`src/rtl/if_fetch.sv`:
```
// WISC instruction fetch: PC throttling, single-outstanding imem handshake,
// 2-entry {pc, instr} queue toward decode, flush and HLT handling.
module if_fetch #(
  parameter int          DEPTH  = 2,
  parameter logic [3:0]  HLT_OP = 4'hF
) (
  input  logic        clk,
  input  logic        rst_n,
  input  logic [15:0] pc_in,
  output logic        pc_hlt,
  output logic        imem_req,
  output logic [15:0] imem_addr,
  input  logic        imem_ack,
  input  logic [15:0] imem_rdata,
  output logic        instr_valid,
  output logic [15:0] instr,
  output logic [15:0] instr_pc,
  input  logic        dec_stall,
  input  logic        flush,
  output logic        halted
);

  typedef enum logic [1:0] {
    IDLE,
    WAIT,
    DROP,
    HALT
  } state_e;

  state_e      state_q, state_d;
  logic [1:0]  count_q, count_d;
  logic [15:0] pc_q  [2];
  logic [15:0] pc_d  [2];
  logic [15:0] ins_q [2];
  logic [15:0] ins_d [2];
  logic        req_q, req_d;
  logic [15:0] addr_q, addr_d;
  logic        halted_q, halted_d;

  logic issue;
  logic ack;
  logic deq;
  logic enq;
  logic wr;
  logic is_hlt;

  assign issue  = rst_n & (state_q == IDLE) & ~flush
                & (count_q < 2'(DEPTH));
  assign ack    = req_q & imem_ack;
  assign deq    = (count_q != 2'd0) & ~dec_stall & ~flush;
  assign enq    = (state_q == WAIT) & ack & ~flush;
  assign is_hlt = imem_rdata[15:12] == HLT_OP;
  // write slot after any same-cycle dequeue has shifted the head out
  assign wr     = count_q[1] | (count_q[0] & ~deq);

  always_comb begin
    state_d  = state_q;
    count_d  = count_q;
    pc_d     = pc_q;
    ins_d    = ins_q;
    req_d    = req_q;
    addr_d   = addr_q;
    halted_d = halted_q;

    if (flush) begin
      count_d  = 2'd0;
      halted_d = 1'b0;
    end else begin
      count_d = count_q + {1'b0, enq} - {1'b0, deq};
    end

    if (deq) begin
      pc_d[0]  = pc_q[1];
      ins_d[0] = ins_q[1];
    end
    if (enq) begin
      pc_d[wr]  = addr_q;
      ins_d[wr] = imem_rdata;
    end

    unique case (state_q)
      IDLE: begin
        if (issue) begin
          req_d   = 1'b1;
          addr_d  = pc_in;
          state_d = WAIT;
        end
      end
      WAIT: begin
        if (ack) begin
          req_d = 1'b0;
          if (flush) begin
            state_d = IDLE;
          end else if (is_hlt) begin
            state_d  = HALT;
            halted_d = 1'b1;
          end else begin
            state_d = IDLE;
          end
        end else if (flush) begin
          state_d = DROP;
        end
      end
      DROP: begin
        if (ack) begin
          req_d   = 1'b0;
          state_d = IDLE;
        end
      end
      HALT: begin
        if (flush) begin
          state_d = IDLE;
        end
      end
      default: state_d = IDLE;
    endcase
  end

  always_ff @(posedge clk or negedge rst_n) begin
    if (!rst_n) begin
      state_q  <= IDLE;
      count_q  <= 2'd0;
      req_q    <= 1'b0;
      addr_q   <= 16'h0000;
      halted_q <= 1'b0;
      for (int i = 0; i < 2; i++) begin
        pc_q[i]  <= 16'h0000;
        ins_q[i] <= 16'h0000;
      end
    end else begin
      state_q  <= state_d;
      count_q  <= count_d;
      req_q    <= req_d;
      addr_q   <= addr_d;
      halted_q <= halted_d;
      pc_q     <= pc_d;
      ins_q    <= ins_d;
    end
  end

  assign pc_hlt      = ~issue;
  assign imem_req    = req_q;
  assign imem_addr   = addr_q;
  assign halted      = halted_q;
  assign instr_valid = count_q != 2'd0;
  assign instr       = instr_valid ? ins_q[0] : 16'h0000;
  assign instr_pc    = instr_valid ? pc_q[0] : 16'h0000;

endmodule

```
`config.mk`:
```
export PLATFORM = ihp-sg13g2
export DESIGN_NAME = if_fetch
export DESIGN_NICKNAME = d
export VERILOG_FILES = /design/src/rtl/if_fetch.sv
export SDC_FILE = /design/constraint.sdc
export NUM_CORES = 1
export LEC_CHECK = 0
export ABC_AREA = 1
export BUFFER_PORTS_ARGS = -buffer_cell sg13g2_buf_2
export CORE_ASPECT_RATIO = 0.6
export CORE_UTILIZATION = 40
export DETAILED_ROUTE_END_ITERATION = 12
export PLACE_DENSITY = 0.67
export SYNTH_ARGS = -nofsm -noshare
export SYNTH_HDL_FRONTEND = slang
export SYNTH_SLANG_ARGS = --single-unit
```
`constraint.sdc`:
```
create_clock -name clk -period 2.2 [get_ports clk]
set_clock_uncertainty 0.05 [all_clocks]
set_input_delay 0.44 -clock clk [delete_from_list [all_inputs] [get_ports clk]]
set_output_delay 0.44 -clock clk [all_outputs]
set_load 0.005 [all_outputs]
```
==> results summary, run 1 <==
The die extent in x came out at 210 µm. The library cells used most frequently in the layout, excluding fill and tap cells, are sg13g2_buf_2 (90), sg13g2_dfrbpq_1 (86), sg13g2_nand2_1 (72). The upper clock frequency limit is 0.510 GHz. For this design, the slowest cell found on the critical path is sg13g2_buf_1.

Setup violations remaining at the end of the flow were counted as 0. The routed via count is 3235. The total power draw is 5.62 mW. The clock tree buffer depth is 2.

The post-detailed-route wirelength per cell came out at 26.6 µm. The final wirelength came out at 15200 µm. The row count came out at 27.

The H-tree was split into 4 levels. The pre-antenna-repair detailed-routing pass consisted of 4 iterations. The congestion estimate from routability-driven global placement came to 0.507. Detailed placement ended at an HPWL of 11900 µm.

Counting every net in the synthesized netlist gives 471. Buffers added to address setup during post-CTS repair amount to 0. Gates resized during post-CTS repair numbered 0. The clock tree from TritonCTS is done. For the final routed database, the setup TNS stands at 0 ns. The via count of the first global-routing pass is 3480. For this run, the number of Yosys warnings is 1. The filler cells instantiated in the layout total 1033. The leftover overflow at the end of global routing is 0. The die area came out at 29300 µm². The detailed-route DRC error count is 0.

The final reports fail on fanout limit. The count of routing violations after the opening detailed-route iteration came out at 153. After synthesis the cells add up to 7320 µm². The worst hold path belongs to the class reg -> reg. The flow ran to the end, but the final reports show violations. The largest fanout on the critical path is 8.

The final-report max-slew violation count is 0. The number of CTS-inserted buffers is 17. The clock period could shrink to 1.96 ns. The count of different cell masters after synthesis is 21. The critical path goes through nor2_2, buf_1, buf_1, buf_1, nor2b_1, buf_2.

The transition time of the tightest slew-check pin came out at 0.389 ns. Clock tree synthesis selected as its root buffer the cell sg13g2_buf_8. The register clock-pin slew on the reported worst setup and hold paths came out at 0.03 ns. The post-route core utilization came out at 50.8%.

The largest vdd supply drop is 0.0105 V. The area growth from synthesis to layout is 23.5%. In this run, synthesis produced a sequential element count of 86. Global routing consumed, over all layers together, 7.19% of the routing resources. Using the TritonRoute via totals, the vias-per-cell ratio works out to 5.65. The worst hold margin came out at 0.241 ns.

The starting density of the core is 41.2%. The number of antenna violations at the first check in global routing came out at 0. The fraction of final layout cells with drive strength greater than 1 is 26.2%. The sequential element share of the synthesized area came out at 57.5%. The mean area per synthesized cell came out at 16.9 µm². The number of max-fanout violations in the final report is 1. The antenna diode count is 0. The total power divided by cell area is 622 nW/µm². The worst slew margin relative to its limit came out at 84.5%. The critical path arrival came out at 1.47 ns. Counting every instance in the synthesized netlist gives 434. The number of clock sinks is 86. The highest cell delay on the worst timing path is 0.29 ns. The tap cell instance count came out at 0.

The number of buffer cells added on primary ports came out at 88. The clock reaches the later pin of the worst-skew pair after 0.30 ns. The library cell used most frequently in the layout, excluding fill and tap cells, is sg13g2_buf_2. The net count of the finished layout came out at 602. The type of element capturing the critical path is an output port. The die height is 140 µm. The first-pass GRT wire length is 23500 µm.

The hold buffer count at cts came out at 0. The cell seen most often among critical-path stages is sg13g2_buf_1. The leakage power total is 600 nW. The final critical path takes up 89.2% of the cycle. The core region is 17800 µm². Setup repair after global routing left no endpoint under its margin. By startpoint and endpoint, the worst setup path is classified as reg -> out. The critical path required time came out at 1.71 ns.

In this run the count of I/O pins placed on the die edge is 89. The final hold violation count came out at 0. The largest net degree at the start of global routing is 17.

The startpoint type of the worst setup path is a register. The max-cap check violation count came out at 0. The residual antenna-violating net count after detailed routing came out at 0.
registers in the layout (all words and copies together), names as in the netlist:
register   flops
halted         1
pc_q          32
state_q        2
ins_q         32
imem_addr     16
imem_req       1
count_q        2
worst max-delay path: cells and delay by family, from the launching register on:
kind / cells / cell delay [ns]
flops: 1 / 0.20
buf+inv: 4 / 0.75
simple gates: 2 / 0.24
logic make-up after synthesis:
family,count (synthesis),share of synthesized area (%)
buf+inv,58,6.17
flops,86,57.5
compound gates,42,5.20
mux,13,3.22
simple gates,235,27.9
through the flow:
| step | std cells | worst slack [ns] | instance area [µm²] |
|---|---|---|---|
| 2_1_floorplan | 434 | 0.822 | 7320 |
| 3_3_place_gp | 546 | 0.455 | 8240 |
| 3_5_place_dp | 546 | 0.380 | 8240 |
| 4_1_cts | 573 | 0.179 | 9040 |
| 5_1_grt | 573 | 0.0530 | 9040 |
| 6_report | 573 | 0.237 | 9040 |
power breakdown:
| part | switching [mW] | internal (mW) |
|---|---|---|
| Clock | 0.506 | 1.10 |
| Combinational | 0.439 | 0.457 |
| Sequential | 0.235 | 2.88 |
cell type report:
cell class	instances	area (µm²)	share of cell area, %
flip-flops and latches	86	4210	46.6
clock inverters	10	54.4	0.602
clock buffers	17	749	8.29
repair buffers	137	1170	13.0
inverters	33	192	2.13
multi-input cells	290	2660	29.4
Yosys cell counts:
master	number	area (µm²)
sg13g2_inv_4	1	10.9
sg13g2_buf_2	4	36.3
sg13g2_nand2_2	33	359
sg13g2_buf_1	15	109
sg13g2_a21oi_1	18	163
sg13g2_o21ai_1	24	218
sg13g2_buf_8	3	70.8
sg13g2_dfrbpq_1	86	4210
sg13g2_nor2_1	20	145
sg13g2_buf_4	3	43.5
sg13g2_nand2_1	72	523
sg13g2_inv_2	4	29.0
sg13g2_nor3_1	3	27.2
sg13g2_mux2_1	13	236
sg13g2_inv_1	28	152
sg13g2_nor2b_1	35	318
sg13g2_nor3_2	1	16.3
sg13g2_nand2b_1	1	9.07
sg13g2_nor2_2	3	32.7
sg13g2_nand3_1	66	599
sg13g2_nand3b_1	1	12.7
per-layer routing:
layer / wire [µm] / part of all wire (%) / track usage [%]
Metal2: 7750 / 51 / 16.7
Metal3: 7210 / 47 / 12.3
Metal4: 254 / 1.7 / 0.294
Metal5: 0 / 0 / 0
final timing paths:
path,startpoint,endpoint,slack [ns],cells past startpoint
max,count_q[0],instr_pc[15],0.24,6
min,halted,halted,0.24,2
max reg2reg,count_q[0],pc_q[22],0.52,9
min reg2reg,halted,halted,0.24,2
max in group asynchronous,rst_n,pc_q[11],0.99,4
min in group asynchronous,rst_n,pc_q[8],0.33,1
(Power assumes the default switching activity.)
==> inputs of run 2 (changes only) <==
Settings changed: CORE_UTILIZATION 40 to 30, GPL_ROUTABILITY_DRIVEN from default to 0, PLACE_DENSITY 0.67 to 0.54, SLEW_MARGIN from default to 20.
==> results summary, run 2 (synthesis results as in run 1) <==
The worst hold margin is 0.242 ns. The count of routing violations after the opening detailed-route iteration is 120. After detailed routing, the average wire length per cell comes to 26.6 µm.

The portion of the clock cycle consumed by the worst path in the final layout is 84.7%. The final wirelength came out at 15300 µm. The worst slew margin relative to its limit is 89.4%.

The residual antenna-violating net count after detailed routing came out at 0. The worst-case reg-to-reg path depth came out at 8. The most common cell after layout, fill and taps aside is sg13g2_buf_2.

The total overflow left after global routing is 0. The first-pass detailed-route iteration total is 4. The design received a total of 0 well taps at floorplan.

The startpoint type of the worst setup path is a register. The first-pass GRT wire length came out at 24100 µm. The critical path arrival is 1.37 ns.

In this run the vertical extent of the chip is 156 µm. In this run the clock root is driven by a sg13g2_buf_8. The number of antenna violations at the first check in global routing came out at 0. The critical path in this run is classified as reg -> out. The count of boundary I/O pins came out at 89. In this run the worst path has a maximum fanout of 8.

In this run the worst hold path is classified as reg -> reg. The count of cells in the finished layout, fillers not included, comes to 576. The checks that failed: fanout limit. The final hold violation count came out at 0. The number of max-fanout violations in the final report is 1. Compared with the post-synthesis result, the final layout area differs by 23.5%. The fraction of final layout cells with drive strength greater than 1 came out at 25.7%.

The starting density of the core is 31.1%. The antenna diode count is 0. The largest vdd supply drop came out at 0.0215 V. The number of CTS-inserted buffers came out at 17.

The post-cts repair resize count is 0. Across the run, the number of max-cap violations was 0. The leakage power total is 951 nW. Input and output buffers added on the ports amount to 88. The later pin in the worst-skew pair is clocked with a latency of 0.29 ns. The largest net degree at the start of global routing is 17. The die area came out at 36900 µm². Setup repair after global routing left no endpoint under its margin. The average via count per standard cell is 5.54. The die extent in x came out at 237 µm.

The number of H-tree branching levels is 4. The number of clock sinks came out at 86. The hold buffer count at cts is 0. The reg-to-reg setup timing slack is 0.79 ns. In this run the standard cell core region covers 23600 µm². The via count of the first global-routing pass came to 3558.

Setup violations remaining at the end of the flow were counted as 0. TritonCTS built the clock tree. The final-report max-slew violation count is 0. The total power divided by cell area came out at 618 nW/µm². The critical path required time is 1.71 ns. The worst hold path was traced through 2 stages. The row count is 31. The top cell types in the final layout, fill and taps aside, are sg13g2_buf_2 (89), sg13g2_dfrbpq_1 (86), sg13g2_nand2_1 (72). The clock passes through at most 2 buffers. For this run, the total global-route usage over all layers was measured as 5.70%. The post-CTS setup buffer count is 0. The transition time of the tightest slew-check pin came out at 0.265 ns.

The detailed-route DRC error count is 0. The flow ran to the end, but the final reports show violations. The detailed-placement wirelength estimate came out at 12400 µm. The register clock-pin slew on the reported worst setup and hold paths came out at 0.03 ns. The upper clock frequency limit came out at 0.537 GHz. The setup TNS is 0 ns.

After layout, the minimum clock period comes to 1.86 ns. For this block, the via count after detailed routing is 3189. The net count of the finished layout is 605. The worst setup path is captured at an output port. The placed cell count came out at 549.
## run 2: cell types whose count changed in the layout (fill, tap and decap cells not counted)
cell          before  now
sg13g2_buf_1      46   51
sg13g2_buf_2      90   89
sg13g2_buf_8       2    1
## run 2: final cells by class
type                    instances  area, µm²
clock inverters                10       54.4
inverters                      33        192
fillers                      1533      14500
repair buffers                140       1180
flip-flops and latches         86       4210
multi-input cells             290       2660
clock buffers                  17        749
## run 2: worst paths after layout
kind,from,to
worst max-delay path,count_q[0],instr_pc[4]
worst min-delay path,pc_q[6],pc_q[6]
worst max register to register,count_q[0],ins_q[16]
worst min register to register,pc_q[6],pc_q[6]
max in group asynchronous,rst_n,ins_q[22]
min in group asynchronous,rst_n,ins_q[9]
## run 2: stage by stage
step	setup WS (ns)	total power [mW]	instance area (µm²)	utilization (%)
6_report	0.338	5.59	9040	38.4
5_1_grt	0.166	5.87	9040	38.4
2_1_floorplan	0.822	3.63	7320	-
3_3_place_gp	0.499	4.02	8240	35.0
3_5_place_dp	0.442	4.04	8240	35.0
4_1_cts	0.280	5.66	9040	38.4
## run 2: report_power, final
group	internal (mW)	switching [mW]
logic	0.455	0.427
clock network	1.10	0.503
registers	2.88	0.228
## run 2: metal layers
layer	vias up	part of all wire, %	wire length [µm]	track usage (%)
Metal1	1755	-	-	-
Metal2	1415	51	7800	12.8
Metal3	19	48	7420	10.2
Metal4	0	0.61	93	0
Metal5	-	0	0	0
## run 2: worst max-delay path, cell delays in order, from the launching register on
cell and delay, ns:
sg13g2_dfrbpq_1 0.20, sg13g2_nor2_2 0.17, sg13g2_buf_1 0.20, sg13g2_buf_1 0.20, sg13g2_buf_1 0.17, sg13g2_nor2b_1 0.06
sg13g2_buf_2 0.08
